<file path="config.mk">
export PLATFORM = asap7
export DESIGN_NAME = decim_ctrl
export DESIGN_NICKNAME = d
export VERILOG_FILES = /design/src/rtl/decim_pkg.sv /design/src/rtl/decim_frame_cnt.sv /design/src/rtl/decim_ctrl.sv
export SDC_FILE = /design/constraint.sdc
export NUM_CORES = 1
export LEC_CHECK = 0
export BUFFER_PORTS_ARGS = -buffer_cell BUFx3_ASAP7_75t_R
export CAP_MARGIN = 0
export CORE_ASPECT_RATIO = 0.9
export CORE_MARGIN = 1
export CORE_UTILIZATION = 30
export CORNER = TC
export DETAILED_ROUTE_END_ITERATION = 16
export GPL_ROUTABILITY_DRIVEN = 0
export PLACE_DENSITY = 0.49
export SLEW_MARGIN = 10
export SYNTH_ARGS = -nofsm -noshare
export SYNTH_HDL_FRONTEND = slang
export SYNTH_SLANG_ARGS = --single-unit
export TNS_END_PERCENT = 5
</file>
<file path="constraint.sdc">
# times in ps, capacitances in fF
create_clock -name clk -period 313 [get_ports clk]
set_clock_uncertainty 20 [all_clocks]
set_input_delay 31.3 -clock clk [delete_from_list [all_inputs] [get_ports clk]]
set_output_delay 31.3 -clock clk [all_outputs]
set_load 2 [all_outputs]
</file>
<file path="src/rtl/decim_pkg.sv">
// Shared definitions for the decimation sequencing controller:
// FSM state encoding, rate-code width/default and default sample width.
package decim_pkg;

  typedef enum logic [1:0] {
    ST_IDLE    = 2'd0,
    ST_RESTART = 2'd1,
    ST_SETTLE  = 2'd2,
    ST_RUN     = 2'd3
  } state_e;

  localparam int              RATE_W       = 3;
  localparam logic [RATE_W-1:0] RATE_DEFAULT = 3'b001;
  localparam int              DW_DEFAULT   = 16;

endpackage

</file>
<file path="src/rtl/decim_frame_cnt.sv">
// Logger frame counter: counts accepted output samples, wraps at FRAME_LEN,
// and flags when the next accepted sample is sample 0 of a frame.
module decim_frame_cnt
  import decim_pkg::*;
#(
  parameter int FRAME_LEN = 256
) (
  input  logic clk,
  input  logic reset,
  input  logic clr,
  input  logic adv,
  output logic frame_start
);

  localparam int CW = $clog2(FRAME_LEN);

  logic [CW-1:0] cnt_q, cnt_d;

  // clear has priority so that every restart begins a fresh frame
  always_comb begin
    cnt_d = cnt_q;
    if (clr)
      cnt_d = '0;
    else if (adv)
      cnt_d = (cnt_q == CW'(FRAME_LEN - 1)) ? '0 : cnt_q + 1'b1;
  end

  // counter register
  always_ff @(posedge clk) begin
    if (reset) cnt_q <= '0;
    else       cnt_q <= cnt_d;
  end

  assign frame_start = (cnt_q == '0);

endmodule

</file>
<file path="src/rtl/decim_ctrl.sv">
// Sequencing controller for the single-channel decimator: owns decimator
// reset/rate, gates ADC strobes, applies rate changes at output-sample
// boundaries and frames decimated output for the logger buffer.
// Optional watchdog enabled by defining DECIM_TIMEOUT_EN.
module decim_ctrl
  import decim_pkg::*;
#(
  parameter int DW            = DW_DEFAULT,
  parameter int RST_CYCLES    = 4,
  parameter int SETTLE_CYCLES = 8,
  parameter int FRAME_LEN     = 256,
  parameter int TIMEOUT       = 65535
) (
  input  logic          clk,
  input  logic          reset,
  input  logic          enable,
  input  logic [2:0]    cfg_rate,
  input  logic          cfg_wr,
  output logic          cfg_ack,
  input  logic          adc_drdy,
  input  logic [DW-1:0] adc_data,
  output logic          dec_reset,
  output logic [2:0]    dec_rate,
  output logic          dec_drdy,
  output logic [DW-1:0] dec_datain,
  input  logic          dec_data_rdy,
  input  logic [DW-1:0] dec_dataout,
  output logic          out_valid,
  output logic [DW-1:0] out_data,
  output logic          out_frame_start,
  output logic [7:0]    drop_cnt,
  output logic          busy,
  output logic          timeout
);

  localparam int PMAX = (RST_CYCLES > SETTLE_CYCLES) ? RST_CYCLES : SETTLE_CYCLES;
  localparam int PW   = $clog2(PMAX + 1);

  state_e            state_q, state_d;
  logic [PW-1:0]     ph_q, ph_d;
  logic [RATE_W-1:0] rate_q, rate_d, pend_rate_q, pend_rate_d;
  logic              pend_q, pend_d, ack_q, ack_d;
  logic              drdy_q, drdy_d, ov_q, ov_d, ofs_q, ofs_d;
  logic [DW-1:0]     din_q, din_d, od_q, od_d;
  logic [7:0]        drop_q, drop_d;
  logic              run, entry, tmo_hit, frame_start;

  assign run = (state_q == ST_RUN);

`ifdef DECIM_TIMEOUT_EN
  localparam int TW = $clog2(TIMEOUT + 1);
  logic [TW-1:0] to_cnt_q, to_cnt_d;
  logic          tmo_q, tmo_d;

  assign tmo_hit = run && !dec_data_rdy && (to_cnt_q == TW'(TIMEOUT - 1));

  // watchdog: clocks in RUN since the last decimator output strobe
  always_comb begin
    to_cnt_d = '0;
    if (run && !dec_data_rdy) to_cnt_d = to_cnt_q + 1'b1;
    tmo_d = tmo_q | tmo_hit;
  end

  // watchdog registers; the flag is sticky until reset
  always_ff @(posedge clk) begin
    if (reset) begin
      to_cnt_q <= '0;
      tmo_q    <= 1'b0;
    end else begin
      to_cnt_q <= to_cnt_d;
      tmo_q    <= tmo_d;
    end
  end

  assign timeout = tmo_q;
`else
  logic unused_timeout;
  assign unused_timeout = (TIMEOUT != 0);
  assign tmo_hit        = 1'b0;
  assign timeout        = 1'b0;
`endif

  // sequencing FSM: next state and phase counter for RESTART/SETTLE timing
  always_comb begin
    state_d = state_q;
    ph_d    = ph_q;
    case (state_q)
      ST_IDLE:    if (enable) state_d = ST_RESTART;
      ST_RESTART: begin
        if (ph_q == PW'(RST_CYCLES - 1)) begin
          state_d = ST_SETTLE;
          ph_d    = '0;
        end else ph_d = ph_q + 1'b1;
      end
      ST_SETTLE: begin
        if (ph_q == PW'(SETTLE_CYCLES - 1)) begin
          state_d = ST_RUN;
          ph_d    = '0;
        end else ph_d = ph_q + 1'b1;
      end
      ST_RUN: if ((dec_data_rdy && pend_q) || tmo_hit) state_d = ST_RESTART;
      default: state_d = ST_IDLE;
    endcase
    if (!enable) state_d = ST_IDLE;
    entry = (state_d == ST_RESTART) && (state_q != ST_RESTART);
    if (entry) ph_d = '0;
  end

  // rate handling: a write in the entry cycle is applied and acked on that entry
  always_comb begin
    pend_rate_d = pend_rate_q;
    pend_d      = pend_q;
    rate_d      = rate_q;
    ack_d       = 1'b0;
    if (cfg_wr) begin
      pend_rate_d = cfg_rate;
      pend_d      = 1'b1;
    end
    if (entry) begin
      rate_d = pend_rate_d;
      ack_d  = pend_d;
      pend_d = 1'b0;
    end
  end

  // input gating, drop counting and output registration
  always_comb begin
    drdy_d = run && adc_drdy;
    din_d  = (run && adc_drdy) ? adc_data : din_q;
    drop_d = (!run && adc_drdy && drop_q != 8'hFF) ? drop_q + 8'd1 : drop_q;
    ov_d   = run && dec_data_rdy;
    od_d   = (run && dec_data_rdy) ? dec_dataout : od_q;
    ofs_d  = run && dec_data_rdy && frame_start;
  end

  // state and datapath registers
  always_ff @(posedge clk) begin
    if (reset) begin
      state_q     <= ST_IDLE;
      ph_q        <= '0;
      rate_q      <= RATE_DEFAULT;
      pend_rate_q <= RATE_DEFAULT;
      pend_q      <= 1'b0;
      ack_q       <= 1'b0;
      drdy_q      <= 1'b0;
      din_q       <= '0;
      drop_q      <= '0;
      ov_q        <= 1'b0;
      od_q        <= '0;
      ofs_q       <= 1'b0;
    end else begin
      state_q     <= state_d;
      ph_q        <= ph_d;
      rate_q      <= rate_d;
      pend_rate_q <= pend_rate_d;
      pend_q      <= pend_d;
      ack_q       <= ack_d;
      drdy_q      <= drdy_d;
      din_q       <= din_d;
      drop_q      <= drop_d;
      ov_q        <= ov_d;
      od_q        <= od_d;
      ofs_q       <= ofs_d;
    end
  end

  decim_frame_cnt #(.FRAME_LEN(FRAME_LEN)) u_frame_cnt (
    .clk         (clk),
    .reset       (reset),
    .clr         (!run),
    .adv         (run && dec_data_rdy),
    .frame_start (frame_start)
  );

  assign dec_reset       = (state_q == ST_IDLE) || (state_q == ST_RESTART);
  assign busy            = (state_q != ST_IDLE);
  assign dec_rate        = rate_q;
  assign cfg_ack         = ack_q;
  assign dec_drdy        = drdy_q;
  assign dec_datain      = din_q;
  assign out_valid       = ov_q;
  assign out_data        = od_q;
  assign out_frame_start = ofs_q;
  assign drop_cnt        = drop_q;

endmodule

</file>
### Word-level counts from Yosys, hierarchy flattened

Index checks and enable logic that the tools add are counted.

* equality and inequality tests: 9
* multiplexer cells: 11
* reductions and logical operators: 16
* add/subtract/negate cells: 3
* bitwise gates (word level): 2

Operator list (number)
* 8-bit by 1-bit adder with 8-bit output, second input constant: 2
* 8-bit equality test, second input constant: 1
* 8-bit logical NOT: 1
* 2-bit two-way mux: 4
* 4-bit two-way mux: 2
* 8-bit two-way mux: 1
* 8-bit inequality test, second input constant: 1
* 2-bit one-hot mux with 4 select lines: 1
* 4-bit one-hot mux with 2 select lines: 1
* 1-bit logical AND: 7
* 2-bit OR reduction: 3
* 4-bit by 1-bit adder with 4-bit output, second input constant: 1
* 2-bit by 1-bit equality test with 1-bit output, second input constant: 2
* 2-bit equality test, second input constant: 2
* 4-bit by 2-bit equality test with 1-bit output, second input constant: 1
* 4-bit by 3-bit equality test with 1-bit output, second input constant: 1
* 2-bit nonzero test: 2
* 3-bit two-way mux: 1
* 2-bit logical NOT: 1
* 2-bit by 1-bit inequality test with 1-bit output, second input constant: 1
* 1-bit NOT: 2
* 1-bit logical NOT: 1
* 1-bit logical OR: 1
* 1-bit two-way mux: 1

* register bits: 65
* output and inout bits: 50
* word-level logic and storage cells: 54
* input port bits: 41

### Logic depth before layout (Yosys ltp)

Gate-level depths: netlist of run 1.

* word-level depth: 8
* depth in mapped cells: 6
* mapped depth without buffers: 5

### By module

A second synthesis of run 1 with hierarchy kept.

* cells, all modules: 320
* area total of the unflattened synthesis: 41.684 sq um

Modules (own cells, without submodules)
* decim_ctrl: seq. area each 16.621 sq um, cells each 282, instances 1, area an instance 36.435 sq um
* decim_frame_cnt: seq. area each 2.333 sq um, cells each 38, instances 1, area an instance 5.249 sq um

### Least setup slack after synthesis of run 1

No wires, ideal clock.

* kind: flip-flop to flip-flop
* from: reg state_q[1]
* to: reg u_frame_cnt.cnt_q[7]
* data required time: 272.8 ps
* clock period less this slack: 263.4 ps
* buffers on the path: 1
* path slack: 49.6 ps
* data arrival time: 223.3 ps
* stages on the path, launching flop included: 6
* setup time: 20.2 ps
* cell sequence: DFFHQNx1 > BUFx6f > OR2x2 > OR5x1 > OAI21x1 > AND3x2

* word-level cells in the longest chain between the ends: 3
* elaborated cells on any way between the ends: 4
* classes of those cells: eq/ne: 1; bitwise: 1; reduce/logical: 2

Ends and longest elaborated chain
* start: declaration: line decim_ctrl.sv:39 `state_e state_q, state_d;`
* start signal: assignment: line decim_ctrl.sv:152 `state_q <= state_d;`
* 2-bit equality test *: line decim_ctrl.sv:48 `assign run = (state_q == ST_RUN);`
* 1-bit NOT (no source line)
* 2-bit OR reduction (no source line)
* end signal: assignment: line decim_frame_cnt.sv:31 `else cnt_q <= cnt_d;`
* end: declaration: line decim_frame_cnt.sv:17 `logic [CW-1:0] cnt_q, cnt_d;`

Mark *: on every way between the ends. The rest lies on a longest branch, timed or not.
A chain may end at the register's enable or synchronous reset.

### Worst setup path in the final report of run 1

* from: reg state_q[1]
* to: reg din_q[12] (netlist: dec_datain[12])

* word-level cells in the longest chain between the ends: 2

Ends and longest elaborated chain
* 2-bit equality test: line decim_ctrl.sv:48
* 1-bit logical AND: line decim_ctrl.sv:129 `din_d = (run && adc_drdy) ? adc_data : din_q;`
* end signal: assignment: line decim_ctrl.sv:159 `din_q <= din_d;`
* end: declaration: line decim_ctrl.sv:44 `logic [DW-1:0] din_q, din_d, od_q, od_d;`

No other way between the ends.

==> results of run 1 <==
## cell families (layout without fill, tap and decap cells)
| kind of cell | after synthesis | count (layout) | synth area share (%) |
|---|---|---|---|
| and+or+nand+nor | 62 | 62 | 14.3 |
| xor gates and xnor gates | 5 | 5 | 1.97 |
| other | 1 | 1 | 0.107 |
| DFF | 65 | 65 | 46.5 |
| AOI/OAI and AO/OA | 103 | 103 | 26.7 |
| buffers and inverters | 78 | 244 | 10.4 |
## state kept, by name, summed over array words and instances (netlist names), 2 cells and up
name,count
state_q,2
pend_rate_q,3
drop_cnt,8
out_data,16
u_frame_cnt.cnt_q,8
dec_datain,16
dec_rate,3
ph_q,4
## cell type report
type                            count  share of cell area (%)
Sequential cell                    65                    33.4
Multi-Input combinational cell    170                    30.9
Timing Repair Buffer              173                    24.7
Inverter                           57                    4.39
Tap cell                           80                    4.11
Clock buffer                       14                    2.42
Tie cell                            1                  0.0771
## report_power, final
group / switching, mW / internal, mW
Combinational: 0.0218 / 0.0320
Sequential: 0.00227 / 0.248
Clock: 0.0803 / 0.0725
Total: 0.104 / 0.353
## layout by cell type (no fill, tap or decap), drive strengths merged
master  count
BUF       187
DFFHQN     65
INV        57
AO21       39
OA211      38
NAND2      12
OR3        11
OA21        9
OAI21       9
NOR2        9
AND3        9
AND4        5
AOI21       5
OR4         5
AND2        4
OR2         3
XNOR2       3
AO22        2
OR5         2
XOR2        2
AO31        1
AND5        1
NOR3        1
TIELO       1
## routing by layer
layer / vias up / GRT usage, % / wire (um)
M7: - / 0 / 0
M6: 0 / 0 / 0
M5: 0 / 2.30 / 47
M4: 59 / 3.22 / 70
M3: 168 / 11.5 / 408
M2: 1722 / 13.2 / 369
M1: 1383 / - / -
## per-stage QoR
step / hold WS, ps / total power [mW] / cells
final: 2.17 / 0.457 / 560
after global routing: 1.56 / 0.472 / 560
after CTS: 1.15 / 0.462 / 560
after detailed placement: 38.0 / 0.299 / 470
after global placement: 37.7 / 0.299 / 470
after floorplan: 28.0 / 0.283 / 314
## synthesized netlist by cell type (all sizes together)
library cell,n
DFFHQN,65
INV,57
AO21,39
OA211,38
BUF,21
NAND2,12
OR3,11
AND3,9
NOR2,9
OA21,9
OAI21,9
AND4,5
AOI21,5
OR4,5
AND2,4
OR2,3
XNOR2,3
AO22,2
OR5,2
XOR2,2
AND5,1
AO31,1
NOR3,1
TIELO,1
## what timing repair did
item	4_1_cts	5_1_grt
hold endpoints to repair	51	0
setup buffers	0	0
hold buffers	76	0
## worst max-delay path, stage by stage, from the launching register on
cell                  delay [ps]
DFFHQNx1_ASAP7_75t_R          68
NOR2x2_ASAP7_75t_R            25
BUFx3_ASAP7_75t_R             49
NAND2x1_ASAP7_75t_R           70
OA211x2_ASAP7_75t_R           45
## how the worst min path moves through the flow
stage	to	slack (ps)	cells past startpoint
floorplan	out_valid	28	2
global placement	drop_cnt[7]	38	2
detailed placement	drop_cnt[7]	38	2
CTS	u_frame_cnt.cnt_q[0]	1	3
global route	dec_drdy	2	3
finish	u_frame_cnt.cnt_q[0]	2	3
==> summary.md, run 1 <==
| Metric | Value |
|---|---|
| Status | `completed` |
| Worst slack at placement | `14.6 ps` |
| Cell leakage power | `58.0 nW` |
| Setup crit end kind | `flip-flop` |
| Synthesized area | `40.8 um^2` |
| Synth warnings | `1` |
| Crit Path Max Fanout | `32` |
| Part of the Yosys area used for sequential elements | `46.5%` |
| Post-route setup slack | `17.7 ps` |
| Detailed Place HPWL | `about 630 um` |
| Final std cell area, no fill | `56.7 um^2` |
| Placement-stage cell area | `~50 um^2` |
| Crit Reg-Reg Endpoint | `dec_datain[12]` |
| Drt drc | `0` |
| Startpoint of the worst hold path | `dec_data_rdy` |
| Number of gates resized after CTS | `0` |
| Vertical die dimension | `13.1 um` |
| Final number of hold-violating endpoints | `0` |
| Number of global-route vias before repair | `3255` |
| Final setup violation count | `0` |
| Number of buffers added by the clock tree synthesis step | `9` |
| Detailed-route via count | `3332` |
| Worst setup path endpoint | `dec_datain[12]` |
| Cell taking the most area after synthesis | `DFFHQNx1_ASAP7_75t_R` |
| Avg Inst Size Synth | `0.130 um^2` |
| Number of nets in the finished design | `between 500 and 600` |
| Worst min-delay path category | `in2reg` |
| Time the worst path needs with I/O delays and setup | `295 ps` |
| Worst IR drop on VDD | `2.30 mV` |
| Count of nets left with antenna violations after detail routing | `0` |
| DIE WIDTH | `14.3 um` |
| Initial core utilization | `a little under a third` |
| Maximum number of pins on one net before global-route repair | `33` |
| Power Density | `roughly 8100 nW/um^2` |
| Source of the worst register-to-register timing path | `state_q[1]` |
| Cell row count | `40` |
| Final cycle utilization of the critical path | `94.4%` |
| Clock latency of the later-clocked register in the worst-skew pair | `61 ps` |
| Wire length of the first global-routing pass | `1450 um` |
| Antenna diode count | `0` |
| Worst-case clock buffer depth | `2` |
| Worst reg2reg setup slack | `18 ps` |
| CTS Sinks | `65` |
| Final routed wire length divided by cell count | `1.60 um` |
| IO buf count | `89` |
| Arrival time of the worst setup path | `324 ps` |
| Number of cells produced by synthesis | `around 310` |
| Final wirelength | `896 um` |
| Floorplan Core Area | `132 um^2` |
| Fill count | `between 700 and 800` |
| Final core utilization | `42.9%` |
| RSZ-0062 raised after global routing | `false` |
| Classification of the worst setup path | `reg2reg` |
| Area of the multi-input gates | `17.5 um^2` |
| GRT Overall Usage | `6.16%` |
| Largest cells by area after synthesis | `DFFHQNx1_ASAP7_75t_R (47%), OA211x2_ASAP7_75t_R (11%), AO21x1_ASAP7_75t_R (8.4%)` |
| Clock Pin Slew Worst Setup and Hold Paths | `20 ps` |
| Net count after synthesis | `355` |
| Slew @ Worst Pin | `114 ps` |
| Top-level port count | `91` |
| Cell at the root of the clock tree | `BUFx4_ASAP7_75t_R` |
| Upper clock frequency limit | `~3400 MHz` |
| Area Growth Syn to Fin | `39.2%` |
| Element type at the critical path start | `flip-flop` |
| TritonCTS clock tree | `done` |
| Detailed-route vias per instance | `5.95` |
| Synth Register Bits | `65` |
| Full die area | `187 um^2` |
| Setup TNS after final layout | `0 ps` |
| Max-capacitance violation count | `0` |
| Number of optimization iterations in the first detailed-route pass | `4` |
| Share of Yosys cell area claimed by the top area cell type | `46.5%` |
| Number of different library cells in the post-synthesis netlist | `27` |
| Required @ worst endpoint | `342 ps` |
| Share of cells above drive strength 1 | `52.1%` |
| Area used by sequential logic in the layout | `19.0 um^2` |
| Count of H-tree levels built during CTS | `3` |
| Crit path launch | `state_q[1]` |
| Overall overflow remaining after global route | `0` |
| Remaining max-slew budget at the tightest pin | `64.3%` |
| Number of pins with negative max-slew slack in the final report | `0` |
| Initial DRC Count | `47` |
| FF-to-FF path depth | `4` |
No activity file was read; power rests on OpenSTA's default activity.
==> run 2, diff against run 1 <==
--- a/config.mk
+++ b/config.mk
@@ -17,5 +17,7 @@
 export SLEW_MARGIN = 10
 export SYNTH_ARGS = -nofsm -noshare
 export SYNTH_HDL_FRONTEND = slang
+export SYNTH_HIERARCHICAL = 1
+export SYNTH_MINIMUM_KEEP_SIZE = 0
 export SYNTH_SLANG_ARGS = --single-unit
 export TNS_END_PERCENT = 5
==> run 2 against run 1 <==
Largest cell class unchanged. Largest power group unchanged. Highest routed layer unchanged. Final area increased by 2.8%. Sequential power about the same. Synthesized cell count increased by 1.9%. Critical path type unchanged. Register-to-register slack better by 5 ps.
==> summary.md, run 2 <==
| Metric | Value |
|---|---|
| Status | `completed` |
| Initial core utilization | `30.5% (-0.33 points)` |
| Power Density | `8920 nW/um^2 (+11%)` |
| Arrival time of the worst setup path | `320 ps (-4 ps)` |
| Post-synth top flop | `DFFHQNx1_ASAP7_75t_R` |
| Maximum number of pins on one net before global-route repair | `36 (+9.1%)` |
| Count of nets left with antenna violations after detail routing | `0 (unchanged)` |
| Source of the worst register-to-register timing path | `state_q[0]` |
| Most frequent cells in the layout | `BUFx3_ASAP7_75t_R (94), BUFx2_ASAP7_75t_R (77), DFFHQNx1_ASAP7_75t_R (64)` |
| Number of cells produced by synthesis | `320 (+1.9%)` |
| Post-CTS setup-driven buffer insertion count | `0 (unchanged)` |
| Worst reg2reg setup slack | `22 ps (+5 ps)` |
| Avg Inst Size Synth | `0.130 um^2 (+0.37%)` |
| Placement-stage cell area | `50.6 um^2 (+1.5%)` |
| Final std cell area, no fill | `58.3 um^2 (+2.8%)` |
| Net count after synthesis | `361 (+1.7%)` |
| Slew @ Worst Pin | `109 ps (-5.05 ps)` |
| Crit Reg-Reg Endpoint | `dec_datain[15]` |
| Initial DRC Count | `76 (+62%)` |
| Cell row count | `41 (+2.5%)` |
| Share of Yosys cell area claimed by the top area cell type | `45.5% (-1.0 points)` |
| IO buf count | `89 (unchanged)` |
| Setup crit end kind | `flip-flop` |
| TritonCTS clock tree | `done` |
| Worst slack at placement | `19.1 ps (+4.50 ps)` |
| Routed wl M4 | `81 um (+16%)` |
| Overall overflow remaining after global route | `0 (unchanged)` |
| Number of optimization iterations in the first detailed-route pass | `2 (-2)` |
| DIE WIDTH | `14.4 um (+0.98%)` |
| CTS Sinks | `65 (unchanged)` |
| Synth warnings | `33 (+32)` |
| Detailed Place HPWL | `666 um (+5.6%)` |
| Number of different library cells in the post-synthesis netlist | `34 (+26%)` |
| Worst IR drop on VDD | `3.09 mV (+35%)` |
| Most common cell in the synthesized netlist | `DFFHQNx1_ASAP7_75t_R` |
| Vertical die dimension | `13.2 um (+0.96%)` |
| Final wirelength | `949 um (+5.9%)` |
| Count of H-tree levels built during CTS | `3 (unchanged)` |
| Post-route setup slack | `22.2 ps (+4.52 ps)` |
| Synth Register Bits | `65 (unchanged)` |
| FF-to-FF path depth | `4 (unchanged)` |
| Final cycle utilization of the critical path | `92.9% (-1.4 points)` |
| Most numerous cell types in the synthesized netlist | `DFFHQNx1_ASAP7_75t_R (65), INVx1_ASAP7_75t_R (55), OA211x2_ASAP7_75t_R (38)` |
| Area Growth Syn to Fin | `39.9%` |
| Worst-case clock buffer depth | `2 (unchanged)` |
| Wire length of the first global-routing pass | `1540 um (+6.0%)` |
| Synthesized area | `41.7 um^2 (+2.3%)` |
| Clock Pin Slew Worst Setup and Hold Paths | `21 ps (about the same)` |
| Most common cell after layout, fill and taps aside | `BUFx3_ASAP7_75t_R` |
| Worst min-delay path category | `in2reg` |
| Floorplan Core Area | `137 um^2 (+3.4%)` |
| Largest cells by area after synthesis | `DFFHQNx1_ASAP7_75t_R (45%), OA211x2_ASAP7_75t_R (11%), AO21x1_ASAP7_75t_R (7.8%)` |
| Worst setup path endpoint | `dec_datain[15]` |
| Upper clock frequency limit | `3440 MHz (+1.6%)` |
| Classification of the worst setup path | `reg2reg` |
| Share of flip-flops with an asynchronous set or reset | `0% (unchanged)` |
| Required @ worst endpoint | `342 ps (about the same)` |
| Detailed-routing wirelength on M2 | `406 um (+10%)` |
| Max-capacitance violation count | `0 (unchanged)` |
| GRT Overall Usage | `6.20% (+0.040 points)` |
| Setup TNS after final layout | `0 ps (unchanged)` |
| Number of buffers added by the clock tree synthesis step | `9 (unchanged)` |
| Post-route total power | `0.520 mW (+14%)` |
| Cell taking the most area after synthesis | `DFFHQNx1_ASAP7_75t_R` |
| Drt drc | `0 (unchanged)` |
| Cell at the root of the clock tree | `BUFx4_ASAP7_75t_R` |
| Part of the Yosys area used for sequential elements | `45.5% (-1.0 points)` |
| Time the worst path needs with I/O delays and setup | `291 ps (-4.52 ps)` |
| Crit Path Max Fanout | `32 (unchanged)` |
| Worst hold slack | `5.85 ps (+3.68 ps)` |
| Number of nets in the finished design | `520 (+0.39%)` |
| RSZ-0062 raised after global routing | `false` |
| Final number of hold-violating endpoints | `0 (unchanged)` |
| Final routed wire length divided by cell count | `1.68 um (+4.8%)` |
| Detailed-route vias per instance | `6.02 (+1.1%)` |
| Area of the multi-input gates | `18.4 um^2 (+5.0%)` |
| Area used by sequential logic in the layout | `19.0 um^2 (about the same)` |
| Fill count | `694 (-3.2%)` |
| Number of global-route vias before repair | `3279 (+0.74%)` |
| Detailed-route via count | `3405 (+2.2%)` |
| Remaining max-slew budget at the tightest pin | `65.9% (+1.6 points)` |
| Final setup violation count | `0 (unchanged)` |
| Number of pins with negative max-slew slack in the final report | `0 (unchanged)` |
| Antenna diode count | `0 (unchanged)` |
| Share of cells above drive strength 1 | `53.9% (+1.8 points)` |
| Top-level port count | `91 (unchanged)` |
| Element type at the critical path start | `flip-flop` |
| Clock latency of the later-clocked register in the worst-skew pair | `62 ps (about the same)` |
| Crit path launch | `state_q[0]` |
| Full die area | `190 um^2 (+2.0%)` |
| Routed M3 length | `417 um (+2.2%)` |
| Cell leakage power | `60.6 nW (+4.4%)` |
[run 2: cell type report]
class                   instances  area share [%]
flip-flops and latches         65            32.5
tie cells                       1          0.0750
clock buffers                  14            3.50
well taps                      82            4.10
clock inverters                 2           0.250
multi-input cells             175            31.5
inverters                      57            4.40
repair buffers                170            23.6
[run 2: logic make-up after synthesis]
group	Yosys count	share of synthesized area [%]
AOI/OAI and AO/OA	93	23.9
buffers and inverters	79	10.5
and+or+nand+nor	77	18.1
DFF	65	45.5
xor gates and xnor gates	5	1.96
other	1	0.105
[run 2: metal layers]
layer | GRT usage, % | vias up | share of wire [%]
M1 | - | 1399 | -
M2 | 14.4 | 1773 | 43
M3 | 11.0 | 175 | 44
M4 | 2.75 | 58 | 8.5
M5 | 2.46 | 0 | 4.5
M6 | 0 | 0 | 0
M7 | 0 | - | 0
[run 2: power by group]
group	switching (mW)	leakage [nW]	internal, mW
registers	0.00269	14.3	0.248
clock network	0.0902	2.93	0.129
logic	0.0204	43.3	0.0302
[run 2: per-stage QoR]
| stage | instances | utilization (%) |
|---|---|---|
| global route | 566 | 42.6 |
| floorplan | 320 | - |
| detailed placement | 474 | 36.9 |
| CTS | 566 | 42.6 |
| finish | 566 | 42.6 |
| global placement | 474 | 36.9 |
[run 2: worst min-delay path by stage]
stage | startpoint | depth (start not counted) | endpoint
after CTS | enable | 4 | dec_rate[2]
after global placement | drop_cnt[7] | 1 | drop_cnt[7]
final | enable | 4 | dec_rate[2]
after floorplan | enable | 1 | state_q[1]
after global routing | enable | 4 | dec_rate[2]
after detailed placement | drop_cnt[7] | 1 | drop_cnt[7]
[run 2: critical path, cell delays in order, from the launching register on]
cell	delay, ps
DFFHQNx1_ASAP7_75t_R	64
NOR2x2_ASAP7_75t_R	24
BUFx3_ASAP7_75t_R	48
NAND2x1_ASAP7_75t_R	70
OA211x2_ASAP7_75t_R	45
[run 2: what timing repair did]
action,in CTS,in global routing
gates resized for setup,0,0
hold endpoints to repair,47,0
hold buffers,76,0
